## src/rtl/internal_data_check.sv

```systemverilog
// Serial pattern checker: self-synchronises to a fixed or PRBS15/PRBS17 stream sampled on
// data_clock rising edges, then counts checked bits, errored bits and loss-of-lock events.
module internal_data_check #(
    parameter int unsigned LOCK_LEN = 32,
    parameter int unsigned WIN_LEN  = 64,
    parameter int unsigned LOSS_THR = 8
) (
    input  logic        clk,
    input  logic        rst,
    input  logic        data_clock,
    input  logic [3:0]  DAT_PAT,
    input  logic        rx_data,
    input  logic        clear,
    output logic        locked,
    output logic        err_pulse,
    output logic [31:0] bit_cnt,
    output logic [31:0] err_cnt,
    output logic [7:0]  loss_cnt
);

    localparam int unsigned MW = $clog2(LOCK_LEN + 1);
    localparam int unsigned WW = $clog2(WIN_LEN + 1);
    localparam int unsigned EW = $clog2(LOSS_THR + 1);

    localparam logic [MW-1:0] LockLenM1 = MW'(LOCK_LEN - 1);
    localparam logic [WW-1:0] WinLenM1  = WW'(WIN_LEN - 1);
    localparam logic [EW-1:0] LossThrM1 = EW'(LOSS_THR - 1);

    typedef enum logic [0:0] {StHunt, StLocked} state_e;

    state_e        state;
    logic          data_clock_d;
    logic [3:0]    pat_q;
    logic [16:0]   hist;
    logic [4:0]    fill_cnt;
    logic [MW-1:0] match_cnt;
    logic [WW-1:0] win_bits;
    logic [EW-1:0] win_err;

    logic       strobe;
    logic       pat_change;
    logic       exp_bit;
    logic       mismatch;
    logic [4:0] order;
    logic       bit_inc;
    logic       err_inc;
    logic       loss_inc;

    assign strobe     = data_clock & ~data_clock_d;
    assign pat_change = (DAT_PAT != pat_q);
    assign mismatch   = (rx_data != exp_bit);

    always_comb begin
        exp_bit = 1'b0;
        order   = 5'd15;
        case (DAT_PAT)
            4'd0: begin
                exp_bit = 1'b0;
                order   = 5'd0;
            end
            4'd1: begin
                exp_bit = 1'b1;
                order   = 5'd0;
            end
            4'd3: begin
                exp_bit = hist[16] ^ hist[13];
                order   = 5'd17;
            end
            default: begin
                exp_bit = hist[14] ^ hist[13];
                order   = 5'd15;
            end
        endcase
    end

    always_comb begin
        bit_inc  = 1'b0;
        err_inc  = 1'b0;
        loss_inc = 1'b0;
        if (strobe && !pat_change && state == StLocked) begin
            bit_inc  = 1'b1;
            err_inc  = mismatch;
            loss_inc = mismatch && (win_err == LossThrM1);
        end
    end

    always_ff @(posedge clk) begin
        if (rst) begin
            state        <= StHunt;
            data_clock_d <= 1'b0;
            pat_q        <= DAT_PAT;
            hist         <= '0;
            fill_cnt     <= '0;
            match_cnt    <= '0;
            win_bits     <= '0;
            win_err      <= '0;
            locked       <= 1'b0;
            err_pulse    <= 1'b0;
        end else begin
            data_clock_d <= data_clock;
            pat_q        <= DAT_PAT;
            err_pulse    <= 1'b0;
            if (pat_change) begin
                // Pattern change restarts acquisition without counting a loss.
                state     <= StHunt;
                locked    <= 1'b0;
                fill_cnt  <= '0;
                match_cnt <= '0;
            end else if (strobe) begin
                unique case (state)
                    StHunt: begin
                        hist <= {hist[15:0], rx_data};
                        if (fill_cnt != 5'd17) begin
                            fill_cnt <= fill_cnt + 5'd1;
                        end
                        if (fill_cnt >= order) begin
                            if (mismatch) begin
                                match_cnt <= '0;
                            end else if (match_cnt == LockLenM1) begin
                                state     <= StLocked;
                                locked    <= 1'b1;
                                match_cnt <= '0;
                                win_bits  <= '0;
                                win_err   <= '0;
                            end else begin
                                match_cnt <= match_cnt + MW'(1);
                            end
                        end
                    end
                    StLocked: begin
                        // Reference free-runs on its own prediction, so a line error counts once.
                        hist <= {hist[15:0], exp_bit};
                        if (mismatch) begin
                            err_pulse <= 1'b1;
                        end
                        if (loss_inc) begin
                            state     <= StHunt;
                            locked    <= 1'b0;
                            fill_cnt  <= '0;
                            match_cnt <= '0;
                            win_bits  <= '0;
                            win_err   <= '0;
                        end else if (win_bits == WinLenM1) begin
                            win_bits <= '0;
                            win_err  <= '0;
                        end else begin
                            win_bits <= win_bits + WW'(1);
                            win_err  <= win_err + EW'(mismatch);
                        end
                    end
                    default: begin
                        state <= StHunt;
                    end
                endcase
            end
        end
    end

    // Statistics counters: clear wins over a coincident increment; all saturate.
    always_ff @(posedge clk) begin
        if (rst) begin
            bit_cnt  <= '0;
            err_cnt  <= '0;
            loss_cnt <= '0;
        end else if (clear) begin
            bit_cnt  <= '0;
            err_cnt  <= '0;
            loss_cnt <= '0;
        end else begin
            if (bit_inc && bit_cnt != '1) begin
                bit_cnt <= bit_cnt + 32'd1;
            end
            if (err_inc && err_cnt != '1) begin
                err_cnt <= err_cnt + 32'd1;
            end
            if (loss_inc && loss_cnt != '1) begin
                loss_cnt <= loss_cnt + 8'd1;
            end
        end
    end

endmodule

```

## config.mk

```make
export PLATFORM = ihp-sg13g2
export DESIGN_NAME = internal_data_check
export DESIGN_NICKNAME = d
export VERILOG_FILES = /design/src/rtl/internal_data_check.sv
export SDC_FILE = /design/constraint.sdc
export NUM_CORES = 1
export LEC_CHECK = 0
export BUFFER_PORTS_ARGS = -buffer_cell sg13g2_buf_2
export CORE_ASPECT_RATIO = 0.9
export CORE_UTILIZATION = 39
export DETAILED_ROUTE_END_ITERATION = 12
export GPL_TIMING_DRIVEN = 0
export PLACE_DENSITY = 0.67
export SLEW_MARGIN = 10
export SYNTH_ARGS = -nofsm -noshare
export SYNTH_HDL_FRONTEND = slang
export SYNTH_SLANG_ARGS = --single-unit
```

## constraint.sdc

```tcl
create_clock -name clk -period 3.4 [get_ports clk]
set_clock_uncertainty 0.15 [all_clocks]
set_input_delay 0.17 -clock clk [delete_from_list [all_inputs] [get_ports clk]]
set_output_delay 0.17 -clock clk [all_outputs]
set_load 0.05 [all_outputs]
```

### Word-level counts from Yosys, hierarchy flattened

Index checks and enable logic that the tools add are counted.

* bits in read-only memories: 0
* latch bits: 0
* bits in registers: 119
* RAM bits: 0
* logic and storage cells: 98
* input bits: 9
* memories: 0

* shift operators: 0
* multiplexer cells: 37
* order comparisons: 1
* $add $sub $neg: 7
* divide/modulo/power cells: 0
* bitwise gates (word level): 7
* multiply operators: 0
* eq/ne operators: 16
* reduce and logical (&&, ||, !) cells: 17

Operator list (number)
* $add A32 B1 Y32 const B: 2
* $ne A32 B32 Y1 const B: 2
* $mux W7: 5
* $pmux W17 S2: 1
* $mux W6: 4
* $mux W4: 5
* $pmux W5 S2: 2
* $pmux W7 S2: 1
* $mux W1: 12
* $pmux W6 S2: 1
* $mux W5: 2
* $reduce_and A5 Y1: 2
* $add A8 B1 Y8 const B: 1
* $ne A2 B2 Y1 const B: 4
* $ne A8 B8 Y1 const B: 1
* $pmux W4 S2: 1
* $add A7 B1 Y7 const B: 1
* $eq A7 B6 Y1 const B: 1
* $add A6 B1 Y6 const B: 1
* $eq A6 B5 Y1 const B: 1
* $logic_and A1 B1 Y1: 6
* $reduce_and A3 Y1: 2
* $reduce_or A2 Y1: 3
* $add A5 B1 Y5 const B: 1
* other kinds (18): 23

### Logic depth before layout (Yosys ltp)

Gate-level depths: netlist of run 1.

* word-level depth: 7
* depth in mapped cells: 11
* depth with buffers taken out: 7

### Least setup slack after synthesis of run 1

Ideal clock, no wire load.

* path type: register -> register
* from: register err_cnt[1]
* to: register err_cnt[11]
* arrival: 1.680 ns
* slack: 1.444 ns
* setup time: 0.126 ns
* required time: 3.124 ns
* cell stages (with the launch flop): 12
* buffers on the path: 4
* path through: dfrbpq_1 -> and4_1 -> and4_1 -> buf_2 -> and4_1 -> buf_2 -> nand4_1 -> buf_1 -> buf_2 -> nand3_1 -> or3_1 -> a21oi_1

* longest elaborated chain between the ends: 2

RTL lines
* start: declaration: line 17 `output logic [31:0] err_cnt,`
* start signal: assignment: line 174 `err_cnt <= err_cnt + 32'd1;`
* parallel branches: the longest is 2 deep, another holds $add A32 B1 Y32

Parallel ways; which one is timed is not known.
A chain may end at the register's enable or synchronous reset.

### Worst setup path in the final report of run 1

* from: register err_cnt[1]
* to: register err_cnt[10]

Same word-level chain as after synthesis.

==> impl_metrics.csv, run 1 <==
group,metric,value,unit
run_status,status,"complete, but fails checks",
run_status,violations,"fanout limit",
synth,synth_mux_area_share,0.469,%
critical_path,cp_common_cell,"buf_1",
placement,port_buffers,80,
timing,setup_violations,0,
synth,synth_area_leaders,"dfrbpq_1, a21oi_1, nand2_1",
floorplanning,dieArea,43100,sq um
cells_and_area,fin_util,52.3,%
cts,cts_sinks,119,
cells_and_area,n_antenna_cell,0,
timing,drv_fanout,1,
timing,relSlewSlack,79.3,%
synth,ys_types,34,
hold_path,min_path_cells,3,
floorplanning,start_util,40.3,%
route,drt-total-wl,23100,um
cells_and_area,drive_gt1_share,14.9,%
cts,post_cts_resized,0,
global_routing,grt_pass1_wl,36700,um
global_routing,grt-ovfl-total,0,
critical_path,reg2reg_from,"err_cnt[1]",
global_routing,busiest_layer,"Metal2",
route,vias_per_cell,5.58,
floorplanning,dieHeight,199,um
timing,timing.setup.tns,0,ns
synth,synth_common_cells,"dfrbpq_1, a21oi_1, nand2_1",
critical_path,crit_chain,"and4_1, and4_1, buf_2, buf_1, and4_1, buf_2, buf_1, nand4_1, buf_1, buf_2, buf_1, nand2_1, o21ai_1, a21oi_1",
global_routing,use_metal2,18.1,%
pwr,irDropWorstVdd,4.54,mV
cts,cts_root_buf,"buf_8",
critical_path,crit_slowest_cell,"dfrbpq_1",
global_routing,grtUsagemetal3,11.4,%
synth,synth_comb_area_leader,"simple AND/OR/NAND/NOR gates",
synth,yosysSeqAreaShare,50.3,%
floorplanning,die_width,217,um
route,vias,5675,
critical_path,critical_path_required,3.48,ns
critical_path,cpPeakStageDelay,0.25,ns
critical_path,path_buf_inv,7,
global_routing,gr-usage-metal4,0,%
cells_and_area,instances_no_fill,1017,
timing,worst_pin_slew,0.518,ns
synth,synthFlopType,"dfrbpq_1",
timing,timing.fmax,401,MHz
cells_and_area,fillers,1658,
timing,drv_slew,0,
critical_path,cp.arrival,2.58,ns
floorplanning,tap_cells,0,
timing,hold_violations,0,
synth,yosysTopAreaCell,"dfrbpq_1",
synth,synth_top_area_share,50.3,%
critical_path,cp_top_family,"buffers and inverters",
critical_path,path_max_fanout,8,
route,wl_metal2,12800,um
cells_and_area,nets,1019,
placement,dp_hpwl,16900,um
hold_path,hp-start,"rst",
cells_and_area,syn_to_final_growth,29.9,%
hold_path,hold_class,"primary input to flop",
critical_path,rr_worst_depth,14,
global_routing,grt_pass1_vias,5838,
synth,synth_simple_gate_area_share,28.5,%
floorplanning,core,28800,sq um
cts,tritoncts,"done",
cts,h-tree-depth,5,
cts,clk_latency,0.37,ns
synth,syn_avg_cell_area,16.0,sq um
critical_path,path_class,"flop to flop",
cts,clk_transition_reported_paths,0.02,ns
global_routing,globalRouteTotalUtil,7.19,%
timing,rsz0062_at_grt,"no",
run,drv_cap,0,
synth,yosysWarnings,1,
timing,fin_crit_sh,73.4,%
route,avgRoutedWirePerCell,22.7,um
route,drcViolationCount,0,
cts,cts_max_path_buffers,3,
route,drt_first_pass_iters,4,
route,wl_metal4,291,um
critical_path,critPathLaunchType,"flop",
route,ant_nets,0,
global_routing,grt_max_degree,17,
timing,min_period,2.50,ns
pwr,p_per_area,261,nW/um^2
critical_path,crit_cells,14,
synth,yosysMostFrequentCell,"dfrbpq_1",
floorplanning,num_rows,42,
floorplanning,pin_count,83,
synth,ys_seq_elements,119,
synth,syn-cell-area,11600,sq um
pwr,leakage,935,nW
global_routing,antenna_found_initial,0,
synth,syn_inst,724,
synth,synth-compound-area-share,11.5,%
cts,numCtsBuffers,49,
critical_path,critical_path.endpoint_type,"flop",
placement,gp_congestion,0.510,
critical_path,setup.worst_path.start,"err_cnt[1]",
route,dr.first_iter.drc_count,293,
synth,synthXorXnorAreaFrac,4.76,%
placement,place_inst,952,
route,metal3WireLength,9990,um
[metal layers]
layer | vias to the layer above | share of wire [%]
Metal1 | 3083 | -
Metal2 | 2520 | 56
Metal3 | 72 | 43
Metal4 | 0 | 1.3
Metal5 | - | 0
[state kept, by name (all words and copies together) (netlist names)]
register      cells
bit_cnt          32
data_clock_d      1
err_cnt          32
err_pulse         1
fill_cnt          5
hist             17
locked            1
loss_cnt          8
match_cnt         6
pat_q             4
state             1
win_bits          7
win_err           4
[logic make-up (layout without fill, tap and decap cells)]
group | after synthesis | count (layout)
buf+inv | 73 | 248
xor+xnor | 38 | 38
simple gates | 348 | 348
flops | 119 | 119
compound gates | 142 | 142
other cells | 1 | 119
mux | 3 | 3
[tightest hold or removal path: cells and delay by family]
family / cells / cell delay (ns)
compound gates: 1 / 0.04
buf+inv: 2 / 0.28
[layout make-up]
| type | instances | area (sq um) | share of cell area, % |
|---|---|---|---|
| clock inverters | 9 | 49.0 | 0.325 |
| flip-flops and latches | 119 | 5830 | 38.7 |
| multi-input cells | 531 | 5250 | 34.8 |
| plain buffers | 49 | 383 | 2.54 |
| clock buffers | 49 | 1500 | 9.98 |
| inverters | 24 | 131 | 0.867 |
| tie cells | 119 | 864 | 5.73 |
| repair buffers | 117 | 1060 | 7.02 |
[metrics by stage]
| stage | hold WS [ns] | instance area [sq um] | power (mW) | setup slack (ns) |
|---|---|---|---|---|
| 2_1_floorplan | 0.0522 | 12500 | 1.96 | 1.44 |
| 6_report | 0.0329 | 15100 | 3.93 | 0.905 |
| 3_5_place_dp | 0.115 | 13400 | 1.98 | 0.949 |
| 5_1_grt | 0.00753 | 15100 | 4.04 | 0.706 |
| 4_1_cts | 0.00444 | 15100 | 3.95 | 0.925 |
| 3_3_place_gp | 0.110 | 13200 | 1.98 | 1.20 |
[power by group]
part | internal [mW] | switching [mW]
Sequential | 1.90 | 0.000755
Clock | 1.40 | 0.552
Combinational | 0.0217 | 0.0546
Total | 3.32 | 0.607
[placed cells by master, fill, tap and decap left out, types with 5 or more instances in the layout]
| master | count |
|---|---|
| a21oi_1 | 79 |
| a22oi_1 | 11 |
| and2_1 | 16 |
| and3_1 | 15 |
| and4_1 | 13 |
| buf_1 | 67 |
| buf_16 | 16 |
| buf_2 | 91 |
| buf_8 | 33 |
| dfrbpq_1 | 119 |
| dlygate4sd3_1 | 7 |
| inv_1 | 33 |
| nand2_1 | 76 |
| nand2b_1 | 14 |
| nand3_1 | 36 |
| nand3b_1 | 7 |
| nand4_1 | 26 |
| nor2_1 | 60 |
| nor2b_1 | 12 |
| nor3_1 | 16 |
| nor4_1 | 11 |
| o21ai_1 | 47 |
| or2_1 | 5 |
| or3_1 | 30 |
| tiehi | 119 |
| xnor2_1 | 17 |
| xor2_1 | 21 |
[what timing repair did]
item / in CTS / in global routing
endpoints found under the hold margin: 7 / 0
hold buffers: 7 / 0
setup buffers: 0 / 0
[worst paths after layout]
path | end | slack, ns
hold reg to reg | match_cnt[5] | 0.12
hold / removal | hist[0] | 0.03
setup reg to reg | err_cnt[10] | 0.90
setup / recovery | err_cnt[10] | 0.90
(Power assumes the default switching activity.)
==> run 2: changes to the inputs <==
==> constraint.sdc (replaced) <==
create_clock -name clk -period 2.5 [get_ports clk]
set_clock_uncertainty 0.15 [all_clocks]
set_input_delay 0.125 -clock clk [delete_from_list [all_inputs] [get_ports clk]]
set_output_delay 0.125 -clock clk [all_outputs]
set_load 0.05 [all_outputs]
==> run 2 against run 1 <==
Effect of this change: the flow still finishes with violations (fanout limit); clock-buffer cell count unchanged; first-iteration DRC count down 9.9%; critical path depth unchanged; register-to-register slack got worse by 0.73 ns; wire length barely moved; worst hold slack improved by 0.080 ns; critical path type unchanged; highest routed layer unchanged.
==> impl_metrics.csv, run 2 (synthesis results as in run 1) <==
group,metric,value,unit
run_status,status,"complete, but fails checks",
run_status,violations,"fanout limit",
timing,rsz0062_at_grt,"no",
hold_path,hold_class,"primary input to flop",
route,ant_nets,0,
cells_and_area,reg.largest.list,"bit_cnt (32), err_cnt (32), hist (17)",
placement,gp_congestion,0.510,
cells_and_area,final_cell_mix,"dfrbpq_1, tiehi, buf_2, a21oi_1, nand2_1",
critical_path,cp.arrival,2.41,ns
pwr,p_per_area,353,nW/um^2
route,drt-total-wl,23100,um
route,drt_first_pass_iters,4,
floorplanning,die_width,217,um
timing,timing.fmax,430,MHz
floorplanning,start_util,40.3,%
critical_path,path_max_fanout,8,
timing,drv_slew,0,
global_routing,grt-ovfl-total,0,
cells_and_area,drive_gt1_share,15.2,%
timing,min_period,2.33,ns
global_routing,grtUsagemetal3,11.5,%
critical_path,cpPeakStageDelay,0.25,ns
critical_path,cp_top_family,"buffers and inverters",
route,avgRoutedWirePerCell,22.7,um
route,vias_per_cell,5.54,
critical_path,cp_common_cell,"buf_2",
global_routing,gr-usage-metal4,0,%
cts,h-tree-depth,5,
pwr,power,5.34,mW
timing,hold_violations,0,
cts,cts_root_buf,"buf_8",
cells_and_area,nets,1022,
timing,relSlewSlack,80.3,%
cts,clk_latency,0.37,ns
cts,cts_max_path_buffers,3,
floorplanning,core,28800,sq um
timing,worst_pin_slew,0.493,ns
cells_and_area,fin_util,52.5,%
critical_path,path_buf_inv,7,
critical_path,critical_path_required,2.58,ns
cells_and_area,seq_area,5830,sq um
cts,numCtsBuffers,49,
critical_path,path_class,"flop to flop",
pwr,irDropWorstVdd,6.17,mV
timing,setup_violations,0,
critical_path,crit_chain,"and4_1, and4_1, buf_2, buf_2, and4_1, buf_2, buf_2, nand4_1, buf_2, buf_2, buf_1, nand2_1, o21ai_1, a21oi_1",
timing,timing.setup.tns,0,ns
cells_and_area,multiInputGateArea,5250,sq um
cts,clk_transition_reported_paths,0.02,ns
critical_path,critPathLaunchType,"flop",
floorplanning,dieHeight,199,um
global_routing,grt_max_degree,17,
floorplanning,dieArea,43100,sq um
timing,fin_crit_sh,93.1,%
cells_and_area,n_antenna_cell,0,
route,vias,5654,
global_routing,grt_pass1_vias,5850,
placement,dp_hpwl,16900,um
timing,drv_fanout,1,
global_routing,grt_pass1_wl,36700,um
global_routing,antenna_found_initial,0,
global_routing,use_metal2,18.1,%
pwr,leakage,934,nW
run,drv_cap,0,
global_routing,globalRouteTotalUtil,7.20,%
global_routing,busiest_layer,"Metal2",
route,drcViolationCount,0,
floorplanning,pin_count,83,
floorplanning,num_rows,42,
cts,cts_sinks,119,
placement,port_buffers,80,
floorplanning,tap_cells,0,
route,dr.first_iter.drc_count,264,
critical_path,critical_path.endpoint_type,"flop",
cts,cts_setup_buffers,0,
cells_and_area,syn_to_final_growth,30.4,%
cts,tritoncts,"done",
cells_and_area,fillers,1652,
critical_path,crit_slowest_cell,"dfrbpq_1",
==> run 2: stage by stage <==
| step | cell area [sq um] | hold slack (ns) | setup slack (ns) | instances |
|---|---|---|---|---|
| after detailed placement | 13400 | 0.106 | 0.0490 | 952 |
| after CTS | 15100 | 0.0820 | 0.0253 | 1020 |
| after floorplan | 12500 | 0.00723 | 0.544 | 842 |
| after global placement | 13200 | 0.106 | 0.350 | 922 |
| after global routing | 15100 | 0.0769 | 0.000693 | 1020 |
| final | 15100 | 0.113 | 0.172 | 1020 |
==> run 2: layer usage <==
metal	share of wire, %	wire length, um	vias to the layer above
Metal3	43	9990	54
Metal2	56	12800	2509
Metal5	0	0	-
Metal1	-	-	3091
Metal4	1.2	287	0
==> run 2: worst reg2reg max path: stages, from the launching register on <==
cell      delay [ns]
dfrbpq_1        0.25
and4_1          0.22
and4_1          0.18
buf_2           0.09
buf_2           0.12
and4_1          0.17
buf_2           0.09
buf_2           0.12
nand4_1         0.12
buf_2           0.15
buf_2           0.11
buf_1           0.17
nand2_1         0.10
o21ai_1         0.07
a21oi_1         0.09
==> run 2: worst paths after layout <==
check	startpoint	to	slack [ns]	depth (start not counted)
setup reg to reg	err_cnt[1]	err_cnt[10]	0.17	14
hold / removal	DAT_PAT[0]	pat_q[0]	0.11	2
setup / recovery	err_cnt[1]	err_cnt[10]	0.17	14
hold reg to reg	match_cnt[5]	match_cnt[5]	0.12	2
==> run 2: what timing repair did <==
action | 4_1_cts | 5_1_grt
endpoints found under the hold margin | 12 | 0
gates resized for setup | 0 | 3
hold buffers | 10 | 0
setup endpoints to repair | 0 | 15
==> run 2: power breakdown <==
| part | total [mW] | internal, mW | switching, mW |
|---|---|---|---|
| logic | 0.106 | 0.0314 | 0.0741 |
| clock network | 2.65 | 1.90 | 0.751 |
| registers | 2.58 | 2.58 | 0.00103 |
| total | 5.34 | 4.52 | 0.826 |
==> run 2: cell type report <==
| type | instances | area share, % |
|---|---|---|
| plain buffers | 49 | 2.54 |
| clock buffers | 49 | 9.95 |
| clock inverters | 9 | 0.324 |
| inverters | 24 | 0.864 |
| multi-input cells | 531 | 34.7 |
| flip-flops and latches | 119 | 38.6 |
| tie cells | 119 | 5.71 |
| repair buffers | 120 | 7.34 |
==> run 3: changes to the inputs <==
==> constraint.sdc (replaced) <==
create_clock -name clk -period 2.57 [get_ports clk]
set_clock_uncertainty 0.15 [all_clocks]
set_input_delay 0.1285 -clock clk [delete_from_list [all_inputs] [get_ports clk]]
set_output_delay 0.1285 -clock clk [all_outputs]
set_load 0.05 [all_outputs]
==> run 3 against run 2 <==
Effect of this change: clock-buffer cell count stayed put; critical path type unchanged; setup slack better by 0.0040 ns; the run still ends with fanout limit unresolved; register-to-register slack is essentially flat; via count increased by 0.39%; critical endpoint unchanged; flip-flop and latch count is the same; maximum frequency is 2.8% lower.
==> impl_metrics.csv, run 3 (synthesis results as in run 1) <==
group,metric,value,unit
floorplanning,die_width,217,um
critical_path,cp_top_family,"buffers and inverters",
critical_path,rr_worst_depth,14,
critical_path,r2r_slack,0.18,ns
floorplanning,core,28800,sq um
floorplanning,num_rows,42,
placement,gp_congestion,0.510,
timing,drv_slew,0,
timing,min_period,2.39,ns
critical_path,critPathLaunchType,"flop",
route,vias_per_cell,5.56,
critical_path,cpPeakStageDelay,0.25,ns
cts,h-tree-depth,5,
floorplanning,tap_cells,0,
timing,fin_hold_ws,0.116,ns
cts,clk_latency,0.37,ns
pwr,leakage,934,nW
critical_path,path_class,"flop to flop",
cts,clk_transition_reported_paths,0.02,ns
timing,fin_crit_sh,93.2,%
timing,timing.setup.tns,0,ns
timing,hold_violations,0,
global_routing,grt-ovfl-total,0,
cts,cts_setup_buffers,0,
critical_path,worstReg2RegEnd,"err_cnt[10]",
critical_path,critical_path_required,2.65,ns
cells_and_area,syn_to_final_growth,30.4,%
run,drv_cap,0,
hold_path,hold_class,"flop to flop",
timing,rsz0062_at_grt,"no",
placement,dp_hpwl,16900,um
cts,tritoncts,"done",
cells_and_area,reg.largest.list,"bit_cnt (32), err_cnt (32), hist (17)",
route,drcViolationCount,0,
timing,relSlewSlack,80.3,%
global_routing,grt_pass1_wl,36700,um
timing,timing.fmax,418,MHz
cts,cts_root_buf,"buf_8",
cells_and_area,nets,1022,
cells_and_area,drive_gt1_share,15.1,%
cells_and_area,fillers,1653,
critical_path,crit_cells,14,
placement,port_buffers,80,
pwr,irDropWorstVdd,6.00,mV
timing,worst_pin_slew,0.493,ns
route,drt_first_pass_iters,4,
route,ant_nets,0,
run_status,violations,"fanout limit",
critical_path,path_max_fanout,8,
cts,cts_max_path_buffers,3,
critical_path,cp_common_cell,"buf_2",
pwr,p_per_area,344,nW/um^2
floorplanning,dieHeight,199,um
critical_path,critical_path.endpoint_type,"flop",
global_routing,globalRouteTotalUtil,7.20,%
global_routing,grt_pass1_vias,5850,
route,vias,5676,
critical_path,crit_chain,"and4_1, and4_1, buf_2, buf_2, and4_1, buf_2, buf_1, nand4_1, buf_2, buf_2, buf_1, nand2_1, o21ai_1, a21oi_1",
critical_path,crit_slowest_cell,"dfrbpq_1",
floorplanning,start_util,40.3,%
critical_path,setup.worst_path.start,"err_cnt[1]",
cells_and_area,final_cell_mix,"dfrbpq_1, tiehi, buf_2, a21oi_1, nand2_1",
route,avgRoutedWirePerCell,22.6,um
route,dr.first_iter.drc_count,267,
global_routing,grt_max_degree,17,
critical_path,path_buf_inv,7,
floorplanning,pin_count,83,
timing,drv_fanout,1,
run_status,status,"complete, but fails checks",
cts,cts_sinks,119,
critical_path,crit_end,"err_cnt[10]",
critical_path,reg2reg_from,"err_cnt[1]",
floorplanning,dieArea,43100,sq um
cells_and_area,n_antenna_cell,0,
cts,numCtsBuffers,49,
timing,setup_violations,0,
global_routing,antenna_found_initial,0,
critical_path,cp.arrival,2.48,ns
route,drt-total-wl,23100,um
==> run 3: routing by layer <==
metal,global-route usage (%),wire length [um],up-vias
Metal1,-,-,3091
Metal2,18.1,12800,2529
Metal3,11.5,9990,56
Metal4,0,300,0
Metal5,0,0,-
==> run 3: worst min-delay path by stage <==
stage,from,to,slack [ns],depth (start not counted)
floorplan,DAT_PAT[0],pat_q[0],0.01,0
global placement,DAT_PAT[0],pat_q[0],0.11,1
detailed placement,DAT_PAT[0],pat_q[0],0.11,1
CTS,DAT_PAT[0],pat_q[0],0.09,2
global route,DAT_PAT[2],pat_q[2],0.08,2
finish,match_cnt[5],match_cnt[5],0.12,2
==> run 3: area by class of cell <==
| type | instances | area, sq um | share of cell area [%] |
|---|---|---|---|
| sequential | 119 | 5830 | 38.6 |
| inverter | 24 | 131 | 0.864 |
| clock buffer | 49 | 1500 | 9.95 |
| clock inverter | 9 | 49.0 | 0.324 |
| timing repair buffer | 120 | 1110 | 7.33 |
| multi-input combinational | 531 | 5250 | 34.7 |
| tie | 119 | 864 | 5.71 |
| buffer | 49 | 385 | 2.54 |
==> run 3: worst min-delay path, cell delays in order (launching register included) <==
cell and delay (ns):
dfrbpq_1 0.17, nand2_1 0.03, a21oi_1 0.03
==> run 3: per-stage QoR <==
stage | area [sq um] | worst slack, ns | power, mW | instances | util, %
2_1_floorplan | 12500 | 0.614 | 2.59 | 842 | -
3_3_place_gp | 13200 | 0.416 | 2.62 | 922 | 45.8
3_5_place_dp | 13400 | 0.119 | 2.62 | 952 | 46.5
4_1_cts | 15100 | 0.0953 | 5.22 | 1020 | 52.5
5_1_grt | 15100 | 0.00339 | 5.35 | 1020 | 52.5
6_report | 15100 | 0.176 | 5.20 | 1020 | 52.5
==> run 3: timing repair <==
action | 4_1_cts | 5_1_grt
hold buffers | 10 | 0
gates resized for setup | 0 | 2
hold endpoints to repair | 12 | 0
endpoints found under the setup margin | 0 | 15
==> run 3: where the power goes <==
group / internal, mW / switching (mW)
clock: 1.85 / 0.730
combinational: 0.0305 / 0.0721
sequential: 2.51 / 0.000999
total: 4.39 / 0.804
